===== src/rtl/i2s_pkg.sv =====
// Shared I2S definitions for the transmitter and receiver: default widths,
// controller state encoding and word-select polarity.
package i2s_pkg;

   localparam int I2S_NUMBER_OF_BITS = 8;
   localparam int I2S_SLOT_BITS      = 16;

   typedef enum logic {
      IDLE = 1'b0,
      RUN  = 1'b1
   } i2s_state_e;

   localparam logic WS_LEFT  = 1'b0;
   localparam logic WS_RIGHT = 1'b1;

endpackage


===== src/rtl/i2s_clock_gen.sv =====
// SCK divider: toggles sck every SCK_DIV clk cycles while enabled, held at 0 otherwise.
// Tick strobes are asserted in the cycle before sck changes so that users update together with sck.
module i2s_clock_gen #(
   parameter int SCK_DIV = 2
) (
   input  logic clk,
   input  logic rst_n,
   input  logic en_i,
   output logic sck_o,
   output logic rise_o,
   output logic fall_o
);

   localparam int DW = $clog2(SCK_DIV) + 1;

   logic [DW-1:0] div_q, div_d;
   logic          sck_q, sck_d;
   logic          tc;

   assign tc = en_i && (div_q == DW'(SCK_DIV - 1));

   always_comb begin
      div_d = div_q;
      sck_d = sck_q;
      if (!en_i) begin
         div_d = '0;
         sck_d = 1'b0;
      end else if (tc) begin
         div_d = '0;
         sck_d = ~sck_q;
      end else begin
         div_d = div_q + 1'b1;
      end
   end

   always_ff @(posedge clk or negedge rst_n) begin
      if (!rst_n) begin
         div_q <= '0;
         sck_q <= 1'b0;
      end else begin
         div_q <= div_d;
         sck_q <= sck_d;
      end
   end

   assign sck_o  = sck_q;
   assign rise_o = tc && !sck_q;
   assign fall_o = tc && sck_q;

endmodule


===== src/rtl/i2s_transmitter.sv =====
// I2S bus master transmitter: one-pair holding register feeding a frame shifter
// that drives Philips I2S (WS leads the MSB by one SCK).
module i2s_transmitter
   import i2s_pkg::*;
#(
   parameter int NUMBER_OF_BITS = I2S_NUMBER_OF_BITS,
   parameter int SLOT_BITS      = I2S_SLOT_BITS,
   parameter int SCK_DIV        = 2
) (
   input  logic                      clk,
   input  logic                      rst_n,
   input  logic                      en,
   input  logic [NUMBER_OF_BITS-1:0] sample_left,
   input  logic [NUMBER_OF_BITS-1:0] sample_right,
   input  logic                      sample_valid,
   output logic                      sample_ready,
   output logic                      sck,
   output logic                      ws,
   output logic                      sd,
   output logic                      frame_start,
   output logic                      underrun
);

   localparam int FW = 2 * SLOT_BITS;
   localparam int PW = $clog2(FW);

   generate
      if (NUMBER_OF_BITS > SLOT_BITS) begin : g_bad_width
         $error("i2s_transmitter: NUMBER_OF_BITS must not exceed SLOT_BITS");
      end
      if (SCK_DIV < 1) begin : g_bad_div
         $error("i2s_transmitter: SCK_DIV must be at least 1");
      end
   endgenerate

   i2s_state_e                state_q, state_d;
   logic                      full_q, full_d, ready_q;
   logic [NUMBER_OF_BITS-1:0] left_q, right_q;
   logic [FW-1:0]             frame_q, packed_pair;
   logic [PW-1:0]             p_q;
   logic                      ws_q, fs_q, ur_q;
   logic                      sck_w, fall_w, rise_unused;
   logic                      accept, wrap, load, underrun_d;

   i2s_clock_gen #(.SCK_DIV(SCK_DIV)) u_clk_gen (
      .clk    (clk),
      .rst_n  (rst_n),
      .en_i   (state_q == RUN),
      .sck_o  (sck_w),
      .rise_o (rise_unused),
      .fall_o (fall_w)
   );

   function automatic logic ws_at(input logic [PW-1:0] p);
      return (((int'(p) + 1) % FW) >= SLOT_BITS) ? WS_RIGHT : WS_LEFT;
   endfunction

   // Frame image {left, pad, right, pad}; shifted out MSB first, zeros shift in.
   assign packed_pair = (FW'(left_q) << (FW - NUMBER_OF_BITS)) |
                        (FW'(right_q) << (SLOT_BITS - NUMBER_OF_BITS));
   assign wrap        = fall_w && (p_q == PW'(FW - 1));

   always_ff @(posedge clk or negedge rst_n) begin
      if (!rst_n) state_q <= IDLE;
      else        state_q <= state_d;
   end

   always_comb begin
      state_d = state_q;
      case (state_q)
         IDLE:    if (en && full_q) state_d = RUN;
         RUN:     if (wrap && !en)  state_d = IDLE;
         default: state_d = IDLE;
      endcase
   end

   always_comb begin
      accept     = sample_valid && ready_q;
      load       = 1'b0;
      underrun_d = 1'b0;
      case (state_q)
         IDLE: load = en && full_q;
         RUN: begin
            load       = wrap && en;
            underrun_d = wrap && en && !full_q;
         end
         default: ;
      endcase
      full_d = full_q;
      if (accept)    full_d = 1'b1;
      else if (load) full_d = 1'b0;
   end

   always_ff @(posedge clk or negedge rst_n) begin
      if (!rst_n) begin
         full_q  <= 1'b0;
         ready_q <= 1'b1;
         left_q  <= '0;
         right_q <= '0;
      end else begin
         full_q  <= full_d;
         ready_q <= !full_d;
         if (accept) begin
            left_q  <= sample_left;
            right_q <= sample_right;
         end
      end
   end

   always_ff @(posedge clk or negedge rst_n) begin
      if (!rst_n) begin
         frame_q <= '0;
         p_q     <= '0;
         ws_q    <= WS_LEFT;
         fs_q    <= 1'b0;
         ur_q    <= 1'b0;
      end else begin
         fs_q <= load;
         ur_q <= underrun_d;
         if (load) begin
            frame_q <= full_q ? packed_pair : '0;
            p_q     <= '0;
            ws_q    <= ws_at('0);
         end else if (state_q == RUN && wrap) begin
            frame_q <= '0;
            p_q     <= '0;
            ws_q    <= WS_LEFT;
         end else if (fall_w) begin
            frame_q <= {frame_q[FW-2:0], 1'b0};
            p_q     <= p_q + 1'b1;
            ws_q    <= ws_at(p_q + 1'b1);
         end
      end
   end

   assign sample_ready = ready_q;
   assign sck          = sck_w;
   assign ws           = ws_q;
   assign sd           = frame_q[FW-1];
   assign frame_start  = fs_q;
   assign underrun     = ur_q;

endmodule


===== config.mk =====
export PLATFORM = ihp-sg13g2
export DESIGN_NAME = i2s_transmitter
export DESIGN_NICKNAME = d
export VERILOG_FILES = /design/src/rtl/i2s_pkg.sv /design/src/rtl/i2s_clock_gen.sv /design/src/rtl/i2s_transmitter.sv
export SDC_FILE = /design/constraint.sdc
export NUM_CORES = 1
export LEC_CHECK = 0
export ABC_CLOCK_PERIOD_IN_PS = 1850
export BUFFER_PORTS_ARGS = -buffer_cell sg13g2_buf_2
export CORE_MARGIN = 22
export CORE_UTILIZATION = 61
export DETAILED_ROUTE_END_ITERATION = 7
export PLACE_DENSITY = 0.86
export RECOVER_POWER = 50
export REMOVE_ABC_BUFFERS = 1
export SYNTH_ARGS = -nofsm -noshare
export SYNTH_HDL_FRONTEND = slang
export SYNTH_SLANG_ARGS = --single-unit

===== constraint.sdc =====
create_clock -name clk -period 1.85 [get_ports clk]
set_clock_uncertainty 0.2 [all_clocks]
set_input_delay 0.185 -clock clk [delete_from_list [all_inputs] [get_ports clk]]
set_output_delay 0.185 -clock clk [all_outputs]
set_load 0.01 [all_outputs]

Word-level counts from Yosys, hierarchy flattened
Cells that the tools add are included.
Widths: inputs -> output; s select.
{"block": "totals", "ff_bits": 62, "in_bits": 20, "output_inout_bits": 6}
{"block": "op_classes", "n_addsub": 3, "order_cmp": 1, "n_eq_ne": 3, "n_mux": 22, "bitwise_logic": 4, "reduce_logical": 14}
{"cell": "$mux 32", "count": 4}
{"cell": "$or 32x16->32", "count": 1}
{"cell": "$mux 5", "count": 3}
{"cell": "$mux 1", "count": 11}
{"cell": "$add 5x1->5 const B", "count": 2}
{"cell": "$logic_and 1x1->1", "count": 9}
{"cell": "$ge 6x6->1 const B", "count": 1}
{"cell": "$eq 5x5->1 const B", "count": 1}
{"cell": "$reduce_or 5->1", "count": 1}
{"cell": "$mux 2", "count": 2}
{"cell": "$pmux 1 s2", "count": 2}
{"cell": "$logic_not 1->1", "count": 3}
{"cell": "$reduce_bool 3->1", "count": 1}
{"cell": "$add 2x1->2 const B", "count": 1}
{"cell": "$eq 2x1->1 const B", "count": 1}
{"cell": "$ne 2x1->1 const B", "count": 1}
{"cell": "$not 1->1", "count": 2}
{"cell": "$and 1x1->1 const A", "count": 1}

Longest topological paths before layout
Gate-level depths: netlist (run 1).
{"block": "depth", "depth_word": 9, "ltp_mapped": 6, "depth_no_buf": 5}

Cells and area by module
From an unflattened synthesis (run 1), not the netlist that was laid out.
{"block": "hier_totals", "cells_unflattened": 213, "area_unflattened_um2": 4223.4}
{"mod": "i2s_transmitter", "instances": 1, "cells_per_inst": 200, "area_each_um2": 3976.6, "seq_area_each_um2": 2498.4}
{"mod": "i2s_clock_gen", "instances": 1, "cells_per_inst": 13, "area_each_um2": 246.8, "seq_area_each_um2": 147.0}

Least setup slack after synthesis (run 1)
OpenSTA, ideal clock, no wires.
{"block": "synth_timing", "path_type": "flip-flop to flip-flop", "from": "register p_q[0]", "to": "register frame_q[12]", "arrival_time_ns": 0.958, "required_ns": 1.522, "slack_ns": 0.564, "stages_incl_launch_ff": 7, "n_path_buf": 1, "cell_sequence": "dfrbpq_1 > and4_2 > nand4_1 > a21oi_2 > buf_8 > nand2_1 > o21ai_1"}
{"block": "synth_via", "elab_chain_cells": 5, "word_cells_on_any_way": 8, "classes_between": "eq/ne (1); mux (3); reduce/logical (4)"}
{"element": "start: declaration", "line": "i2s_transmitter.sv:40", "text": "logic [PW-1:0] p_q;"}
{"element": "start signal: assignment", "line": "i2s_transmitter.sv:130", "text": "p_q <= p_q + 1'b1;"}
{"element": "$eq 5x5->1 (*)", "line": "i2s_transmitter.sv:61", "text": "assign wrap = fall_w && (p_q == PW'(FW - 1));"}
{"element": "$logic_and 1x1->1 (*)", "line": "i2s_transmitter.sv:61"}
{"element": "$logic_and 1x1->1 (on tied branches)", "line": "i2s_transmitter.sv:84, i2s_transmitter.sv:124"}
{"element": "$pmux 1 s2 / $mux 32 (equally long branches)", "line": "i2s_transmitter.sv:81, i2s_transmitter.sv:124"}
{"element": "$reduce_bool 3->1 (no line) / $mux 32 (equally long branches)"}
{"element": "end signal: assignment", "line": "i2s_transmitter.sv:121", "text": "frame_q <= full_q ? packed_pair : '0;"}
{"element": "end signal: assignment", "line": "i2s_transmitter.sv:129", "text": "frame_q <= {frame_q[FW-2:0], 1'b0};"}
{"element": "end: declaration", "line": "i2s_transmitter.sv:39", "text": "logic [FW-1:0] frame_q, packed_pair;"}
Every way passes the cells marked *; elsewhere a longest branch is shown, timed or not.
A chain may end at the register's enable or synchronous reset.

Worst setup path in the final report (run 1)
{"block": "layout_timing", "from": "register u_clk_gen.div_q[0]", "to": "register frame_q[10]"}
{"block": "layout_via", "elab_chain_cells": 7, "word_cells_on_any_way": 10, "classes_between": "eq/ne (1); mux (3); reduce/logical (6)"}
{"element": "start: declaration", "line": "i2s_clock_gen.sv:16", "text": "logic [DW-1:0] div_q, div_d;"}
{"element": "start signal: assignment", "line": "i2s_clock_gen.sv:41", "text": "div_q <= div_d;"}
{"element": "$eq 2x1->1 (*)", "line": "i2s_clock_gen.sv:20", "text": "assign tc = en_i && (div_q == DW'(SCK_DIV - 1));"}
{"element": "$logic_and 1x1->1 (*)", "line": "i2s_clock_gen.sv:20"}
{"element": "$logic_and 1x1->1 (*)", "line": "i2s_clock_gen.sv:48", "text": "assign fall_o = tc && sck_q;"}
{"element": "$logic_and 1x1->1", "line": "i2s_transmitter.sv:61"}
{"element": "$logic_and 1x1->1 (on tied branches)", "line": "i2s_transmitter.sv:84, i2s_transmitter.sv:124"}
{"element": "$pmux 1 s2 / $mux 32 (equally long branches)", "line": "i2s_transmitter.sv:81, i2s_transmitter.sv:124"}
{"element": "$reduce_bool 3->1 (no line) / $mux 32 (equally long branches)"}
Marks and branches as above.

==> results of run 1 <==
-- cell families (layout without fill, tap and decap cells) --
family,count (synthesis),count (layout),synth area share (%)
xor gates and xnor gates,7,7,2.504
buffers and inverters,20,86,3.577
AOI/OAI and AO/OA,42,42,10.76
and+or+nand+nor,53,53,10.82
DFF,54,54,65.19
muxes,16,16,7.154
-- power groups by stage --
stage	combinational [mW]	sequential (mW)	clock (mW)
floorplan	0.494	2.36	0
global placement	0.669	2.39	0
detailed placement	0.696	2.41	0
CTS	0.724	2.39	0.414
global route	0.788	2.42	0.444
finish	0.711	2.39	0.407
-- cell type report --
cell class	count	area share, %
multi-input combinational	118	26.50
clock buffer	9	2.738
clock inverter	2	0.2281
timing repair buffer	64	13.84
inverter	11	1.255
sequential	54	55.44
-- metal layers --
metal | part of all wire (%) | routed length (um)
Metal5 | 0 | 0
Metal4 | 4.2 | 265
Metal3 | 40 | 2490
Metal2 | 56 | 3505
-- state kept, by name (all words and copies together) (netlist names), 2 cells and up --
| name | count |
|---|---|
| p_q | 5 |
| right_q | 8 |
| frame_q | 24 |
| left_q | 8 |
| u_clk_gen.div_q | 2 |
-- cell usage in the layout, fill, tap and decap left out, drive strengths merged --
master,n
nand2b,2
nor3,2
nand3,6
o21ai,14
mux2,16
a22oi,22
nor2b,2
inv,13
xor2,3
nor2,15
a21oi,4
dfrbpq,54
nand2,18
and4,1
a221oi,2
nand4,2
xnor2,4
buf,55
dlygate4sd3,18
and2,5
-- path summary, 6_finish.rpt --
| path | slack, ps | end | cells past startpoint | from |
|---|---|---|---|---|
| setup / recovery | 210 | frame_q[10] | 6 | u_clk_gen.div_q[0] |
| hold / removal | 80 | frame_q[27] | 2 | left_q[3] |
| setup reg to reg | 210 | frame_q[10] | 6 | u_clk_gen.div_q[0] |
| hold reg to reg | 80 | frame_q[27] | 2 | left_q[3] |
| max in group asynchronous | 550 | u_clk_gen.sck_o | 4 | rst_n |
| min in group asynchronous | 400 | frame_q[8] | 2 | rst_n |
-- worst max-delay path, stage by stage (launching register included) --
cell	delay, ps
dfrbpq_1	210
nor2b_1	230
nand4_1	290
a21oi_2	230
buf_1	210
nand2_1	100
o21ai_1	50
-- through the flow --
| step | total power [mW] | area (sq um) |
|---|---|---|
| final | 3.507 | 4772 |
| after global routing | 3.648 | 4772 |
| after CTS | 3.529 | 4790 |
| after detailed placement | 3.110 | 4355 |
| after global placement | 3.061 | 4355 |
| after floorplan | 2.852 | 3974 |
==> metrics.txt, run 1 <==
status=completed; placed cells=229; Sw Ratio=21.55%; Clock Path Buffers=2; htree depth=3; Metal2 Use GR=15.80%; Routed WL per cell=24.27 um; hold slack=83.62 ps; Total Die Area=15770 sq um; via count=1575; Die Y-Extent=125.6 um; vias in the first global route=1583; Fin. Hold Viols=0; Yosys top cell area share=65.19%; post-layout util=74.11%; DRT antenna net count=0; Mapped Area=4059 sq um; cts hold-fix bufs=18; CP arrival=1540 ps; Reg power frac=68.1%; Cells after Synth=192; Slew Limit Fails=0; io pins=26; count leader, synth=dfrbpq_1; setup TNS=0 ps; max-fanout violation count=0; Initial Util=63.03%; Startpoint Class=flip-flop; flops & latches, synth=54; layout cell share with drive strength beyond 1=11.63%; drt drc=0; non-filler cells, final=258; P_sw=0.7556 mW; clock-pin slew on the worst setup and hold paths=50 ps; initial antenna violation count=0; RSZ-0062 raised after global routing=no; Nets=278; CP Capture Type=flip-flop; Place WS=275.8 ps; Final WS setup=208.1 ps; Req. time, crit path=1740 ps; Die Width=125.6 um; TritonRoute pass-1 iters=4; list of most frequent post-synthesis cells=dfrbpq_1, a22oi_1, nand2_1; CTS Buf Count=9; Primary FF master, synth=dfrbpq_1; DR vias/cell=6.105; pwr/cell area=734.9 nW/um^2; max cap viols=0; worst-path maximum fanout=8; worst min path class=reg2reg; crit share post-route=88.75%; GR Overflow Total=0; Metal3 Use GR=8.337%; TritonCTS clock tree=built; top cells by area, synth=dfrbpq_1, mux2_1, a22oi_1; post-CTS sizing=0; first-pass GRT wire length=9964 um; Comb power frac=20.3%; sequential area share after synthesis=65.19%; area of the multi-input gates=1265 sq um; peak supply drop=7628 uV; filler cell count=246; worst slew pin tran=417.1 ps; Max Freq=609.1 MHz; clock latency at the later pin of the worst-skew pair=230 ps; final setup fails=0; clock tree sinks=54; ANT cells=0; Clock Power Share=11.6%; TAP cells=0; largest net degree at the start of global routing=9; Syn Area/Cell=21.14 sq um; core box area=6439 sq um; CTS root buffer=buf_4; GRT Total Usage=5.800%; setup bufs post-CTS=0; RD Place Congestion=0.4920; GRT busiest layer=Metal2; Final HPWL DP=4641 um; Slew Limit Headroom=83.37%; area growth from synthesis to layout=17.57%; Yosys top cell by area=dfrbpq_1; 1st-iter DRT viols=66; routing usage on Metal4=0%; row count=21; register area=2645 sq um; Final min period=1642 ps; I/O Buffers=25; crit path kind=reg2reg; final WL=6262 um; internal power=2.751 mW; Pleak=140.1 nW; distinct cell type count after synthesis=24; Synth warnings=1
Power figures use the tool's default switching activity.
==> inputs of run 2 (changes only) <==
Settings changed: ABC_AREA set to 1, CORE_UTILIZATION 61 to 62, PLACE_DENSITY 0.86 to 0.87.
==> run 2 against run 1 <==
Power is 3.8% lower. Setup slack worse by 18 ps. Global-route usage is 1.1 points higher. Hold slack worse by 65 ps. First-iteration DRC count is 58% higher. Non-clock buffer count is 5 higher. Synthesized area is 9.3% higher. Critical endpoint unchanged.
==> metrics.txt, run 2 <==
status=completed; Fin. Hold Viols=0 (unchanged); Synth warnings=1 (unchanged); layout cell share with drive strength beyond 1=11.78% (+0.16 points); Die Y-Extent=128.6 um (+2.4%); flops & latches, synth=54 (unchanged); RSZ-0062 raised after global routing=no; Mapped Area=4438 sq um (+9.3%); worst slew pin tran=249.9 ps (-167.2 ps); sequential area share after synthesis=59.61% (-5.6 points); initial antenna violation count=0 (unchanged); top cells by area, synth=dfrbpq_1, nand2_1, nand3_1; Final min period=1660 ps (+18.45 ps); core box area=7025 sq um (+9.1%); TritonCTS clock tree=built; clock latency at the later pin of the worst-skew pair=230 ps (about the same); Pleak=151.1 nW (+7.9%); 1st-iter DRT viols=104 (+58%); Final Cell Area=5100 sq um (+6.9%); CP max stage cell=dfrbpq_1; max cap viols=0 (unchanged); Area after DPL=4685 sq um (+7.6%); critical path capture point=frame_q[10]; max-fanout violation count=0 (unchanged); crit share post-route=89.75% (+1.0 points); CP Capture Type=flip-flop; Primary FF master, synth=dfrbpq_1; top flop regs=frame_q x24, left_q x8, right_q x8; filler cell count=314 (+28%); Final HPWL DP=5437 um (+17%); largest net degree at the start of global routing=9 (unchanged); crit-path most repeated cell=nand2_1; final WL=7745 um (+24%); Req. time, crit path=1770 ps (+30 ps); Nets=334 (+20%); CTS root buffer=buf_4; worst-path maximum fanout=8 (unchanged); area growth from synthesis to layout=14.92%; Largest register FFs=24 (unchanged); CTS Buf Count=9 (unchanged); Routed WL per cell=24.67 um (+1.6%); Yosys top cell area share=59.61% (-5.6 points); Yosys top cell by area=dfrbpq_1; Startpoint Class=flip-flop; clock tree sinks=54 (unchanged); commonest non-fill, non-tap cell in the layout=nand2_1; Syn Area/Cell=18.04 sq um (-15%); post-CTS sizing=0 (unchanged); first-pass GRT wire length=12150 um (+22%); Reg with most FFs=frame_q; Worst R2R Path Depth=10 (+4); drt drc=0 (unchanged); Slew Limit Fails=0 (unchanged); I/O Buffers=25 (unchanged); DR vias/cell=5.927 (-2.9%); peak supply drop=6286 uV (-18%); most frequent cells in the layout=nand2_1, dfrbpq_1, nand3_1, buf_1; Crit path max-delay family=simple AND/OR/NAND/NOR gates; Max Freq=602.3 MHz (-1.1%); Die Width=128.6 um (+2.4%); count leader, synth=nand2_1; TritonRoute pass-1 iters=4 (unchanged); GR Overflow Total=0 (unchanged); CP arrival=1580 ps (+40 ps); via count=1861 (+18%); distinct cell type count after synthesis=23 (-4.2%); pwr/cell area=661.6 nW/um^2 (-10%); DRT antenna net count=0 (unchanged); R2R Path End=frame_q[10]; R2R Path Start=p_q[1]; list of most frequent post-synthesis cells=nand2_1, dfrbpq_1, nand3_1; GRT Total Usage=6.908% (+1.1 points); Final WS setup=189.7 ps (-18.45 ps); Place WS=214.6 ps (-61.14 ps); crit path kind=reg2reg; htree depth=3 (unchanged); setup slack on the worst flop-to-flop path=190 ps (-20 ps); worst min path class=in2reg; vias in the first global route=1860 (+17%); setup TNS=0 ps (unchanged); row count=22 (+4.8%); io pins=26 (unchanged); Cells after Synth=246 (+28%); ANT cells=0 (unchanged); clock-pin slew on the worst setup and hold paths=50 ps (about the same); slowest stage delay, CP=210 ps (-80 ps); final setup fails=0 (unchanged); Slew Limit Headroom=90.03% (+6.7 points); Buf/Inv on CP=2 (+1); Total Die Area=16540 sq um (+4.9%); TAP cells=0 (unchanged); Initial Util=63.17% (+0.14 points); RD Place Congestion=0.5009 (+1.8%); cells along the critical path=nand2_1 > nor3_2 > nand3_1 > nand2_2 > buf_1 > buf_1 > nand3_1 > nand2_1 > nand2_1 > nand2_1; Clock Path Buffers=2 (unchanged); Worst Setup SP=p_q[1]; Crit path depth=10 (+4)
==> run 2: cell count changes after synthesis, moves of 3 or more <==
cell / change
a22oi_1: -22
and2_1: -4
buf_8: +3
inv_1: +3
nand2_1: +51
nand3_1: +27
nor2_1: -5
xnor2_1: -3
xor2_1: -3
==> run 2: worst register-to-register path, delay by kind of cell (launching register included) <==
kind / cells / stage delay, ps
buf+inv: 2 / 350
flops: 1 / 210
simple gates: 8 / 790
==> run 2: cell type report <==
| class | count | area, sq um | area share [%] |
|---|---|---|---|
| clock buffer | 9 | 130.6 | 2.561 |
| multi-input combinational | 164 | 1522 | 29.85 |
| inverter | 16 | 94.35 | 1.850 |
| sequential | 54 | 2645 | 51.87 |
| timing repair buffer | 69 | 696.7 | 13.66 |
| clock inverter | 2 | 10.89 | 0.2134 |
==> run 2: logic make-up (layout without fill, tap and decap cells) <==
kind of cell    count (synthesis)  count (layout)  share of synthesized area [%]
compound gates                 22              22                          4.620
xor+xnor                        1               1                         0.3271
flops                          54              54                          59.61
buf+inv                        28              96                          5.928
mux                            16              16                          6.541
simple gates                  125             125                          22.98
==> run 2: worst min path at each step <==
stage / startpoint / endpoint / slack (ps) / cells past startpoint
2_1_floorplan: u_clk_gen.div_q[0] / u_clk_gen.div_q[0] / 50 / 1
3_3_place_gp: u_clk_gen.div_q[0] / u_clk_gen.div_q[0] / 60 / 1
6_report: sample_valid / left_q[2] / 20 / 3
5_1_grt: sample_valid / left_q[2] / 4 / 3
3_5_place_dp: u_clk_gen.div_q[0] / u_clk_gen.div_q[0] / 70 / 1
4_1_cts: sample_valid / left_q[2] / 20 / 3
==> run 2: power breakdown <==
part           internal (mW)  total (mW)  switching, mW
Clock                  0.183       0.419          0.236
Sequential              2.12        2.27          0.153
Combinational          0.309       0.682          0.374
Total                   2.61        3.37          0.762
==> run 2: through the flow <==
step / power (mW) / utilization (%) / instances / hold WS, ps
after CTS: 3.390 / 72.88 / 314 / 15.79
after floorplan: 2.692 / - / 234 / 48.66
after global routing: 3.531 / 72.60 / 314 / 3.867
final: 3.374 / 72.60 / 314 / 19.05
after global placement: 2.910 / 66.68 / 285 / 60.25
after detailed placement: 2.954 / 66.68 / 285 / 66.58
==> run 2: per-layer routing <==
layer   track usage (%)  routed length (um)  vias up
Metal1                -                   -      982
Metal2            19.52                4396      809
Metal3            9.219                2956       70
Metal4           0.2935                 392        0
Metal5                0                   0        -
==> run 2: what timing repair did <==
action / 4_1_cts / 5_1_grt
setup buffers: 0 / 0
hold endpoints to repair: 19 / 0
setup endpoints to repair: 0 / 0
hold buffers: 18 / 0
==> inputs of run 3 (changes only) <==
Settings changed: ABC_AREA 1 to 0, CELL_PAD_IN_SITES_DETAIL_PLACEMENT set to 0, CELL_PAD_IN_SITES_GLOBAL_PLACEMENT set to 1, CORE_UTILIZATION 62 to 51, PLACE_DENSITY 0.87 to 0.86.
==> run 3 against run 2 <==
Count of clock-buffer cells in the layout stayed put. Critical path depth down 3. Routed wire length fell by 23%. Power up 3.5%. Sequential power grew 5%. Clock power is 1% lower. Largest cell class unchanged.
==> metrics.txt, run 3 (same netlist as run 1, synthesis figures left out) <==
status=completed; max cap viols=0 (unchanged); max-fanout violation count=0 (unchanged); Pleak=216.6 nW (+43%); worst slew pin tran=450.0 ps (+200.1 ps); peak supply drop=5736 uV (-8.7%); RD Place Congestion=0.4894 (-2.3%); GRT busiest layer=Metal2; Metal3 WL=2427 um (-18%); Total Die Area=17740 sq um (+7.3%); htree depth=3 (unchanged); commonest non-fill, non-tap cell in the layout=dfrbpq_1; DR vias/cell=5.864 (-1.1%); GR Overflow Total=0 (unchanged); Largest register FFs=24 (unchanged); ANT cells=0 (unchanged); core box area=7720 sq um (+9.9%); I/O Buffers=25 (unchanged); Max Freq=651.0 MHz (+8.1%); area growth from synthesis to layout=17.93%; Startpoint Class=primary input; Routed WL per cell=23.06 um (-6.5%); Die Width=133.2 um (+3.6%); first-pass GRT wire length=9784 um (-19%); final setup fails=0 (unchanged); row count=23 (+4.5%); TritonRoute pass-1 iters=4 (unchanged); DRT antenna net count=0 (unchanged); CTS root buffer=buf_4; routed wl Metal4=83 um (-79%); drt drc=0 (unchanged); setup TNS=0 ps (unchanged); Final Cell Area=4786 sq um (-6.2%); largest net degree at the start of global routing=9 (unchanged); Area after DPL=4369 sq um (-6.7%); RSZ-0062 raised after global routing=no; Metal2 WL=3437 um (-22%); CP max stage cell=dlygate4sd3_1; post-layout util=62.00% (-11 points); Clock Path Buffers=2 (unchanged); cells along the critical path=dlygate4sd3_1 > buf_1 > nand2_1 > nor2_1 > buf_1 > buf_1 > o21ai_1; filler cell count=366 (+17%); GRT Total Usage=4.981% (-1.9 points); Final HPWL DP=4352 um (-20%); top flop regs=frame_q x24, left_q x8, right_q x8; pwr/cell area=729.7 nW/um^2 (+10%); vias in the first global route=1599 (-14%); layout cell share with drive strength beyond 1=11.63% (-0.16 points); final WL=5949 um (-23%); CP Capture Type=flip-flop; Final min period=1536 ps (-124.1 ps); clock-pin slew on the worst setup and hold paths=50 ps (about the same); non-filler cells, final=258 (-18%); Slew Limit Fails=0 (unchanged); Die Y-Extent=133.2 um (+3.6%); crit path kind=in2reg; via count=1513 (-19%); crit-path most repeated cell=buf_1; Req. time, crit path=1760 ps (about the same); Metal2 Use GR=13.66% (-5.9 points); Reg with most FFs=frame_q; Nets=278 (-17%); initial antenna violation count=0 (unchanged); worst min path class=reg2reg; io pins=26 (unchanged); total power=3.493 mW (+3.5%); crit share post-route=83.04% (-6.7 points); worst-path maximum fanout=7 (-1); Fin. Hold Viols=0 (unchanged); Initial Util=52.57% (-11 points); Metal3 Use GR=7.096% (-2.1 points); slowest stage delay, CP=340 ps (+130 ps); clock tree sinks=54 (unchanged); clock latency at the later pin of the worst-skew pair=230 ps (about the same); routing usage on Metal4=0% (-0.29 points); CP arrival=1440 ps (-140 ps); placed cells=229 (-20%); TAP cells=0 (unchanged); TritonCTS clock tree=built; 1st-iter DRT viols=65 (-38%); most frequent cells in the layout=dfrbpq_1, buf_1, a22oi_1, dlygate4sd3_1; CTS Buf Count=9 (unchanged); Slew Limit Headroom=82.05% (-8.0 points)
[run 3: cell types whose count changed in the layout (fill, tap and decap cells not counted), sizes merged, moves of 4 or more]
cell | before | now
nand2 | 71 | 18
and2 | 1 | 5
buf | 60 | 55
nand3 | 33 | 6
a22oi | 0 | 22
inv | 18 | 13
[run 3: worst max-delay path: cells and delay by family]
family                 cells  cell delay, ps
buffers and inverters      4             790
AND/OR/NAND/NOR            2             370
AO/OA/AOI/OAI              1              90
[run 3: what timing repair did]
action	4_1_cts	5_1_grt
setup buffers	0	0
resized for setup	0	0
hold buffers	18	0
endpoints found under the hold margin	22	0
[run 3: cell type report]
cell class,instances,area (sq um),area share (%)
Clock buffer,9,130.6,2.729
Clock inverter,2,10.89,0.2274
Inverter,11,59.88,1.251
Multi-Input combinational cell,118,1265,26.42
Sequential cell,54,2645,55.27
Timing Repair Buffer,64,675.0,14.10
[run 3: power breakdown]
part	internal [mW]	switching, mW
Sequential	2.21	0.171
Clock	0.183	0.230
Combinational	0.367	0.333
Total	2.76	0.734
[run 3: path summary, 6_finish.rpt]
kind,startpoint,to,slack [ps],cells past startpoint
setup reg to reg,p_q[0],frame_q[14],350,6
hold / removal,u_clk_gen.div_q[0],u_clk_gen.div_q[0],60,1
setup / recovery,en,frame_q[14],310,7
min in group asynchronous,rst_n,right_q[5],400,2
max in group asynchronous,rst_n,frame_q[19],540,4
hold reg to reg,u_clk_gen.div_q[0],u_clk_gen.div_q[0],60,1
[run 3: per-layer routing]
layer	part of all wire, %	up-vias
Metal2	58	649
Metal5	0	-
Metal4	1.4	0
Metal1	-	846
Metal3	41	18
[run 3: per-stage QoR]
stage                     hold slack [ps]  setup WS [ps]
final                               62.72          313.8
after global routing                84.69          155.2
after CTS                           70.14          330.8
after detailed placement            52.39          373.8
after global placement              45.71          405.9
after floorplan                     34.50          302.7
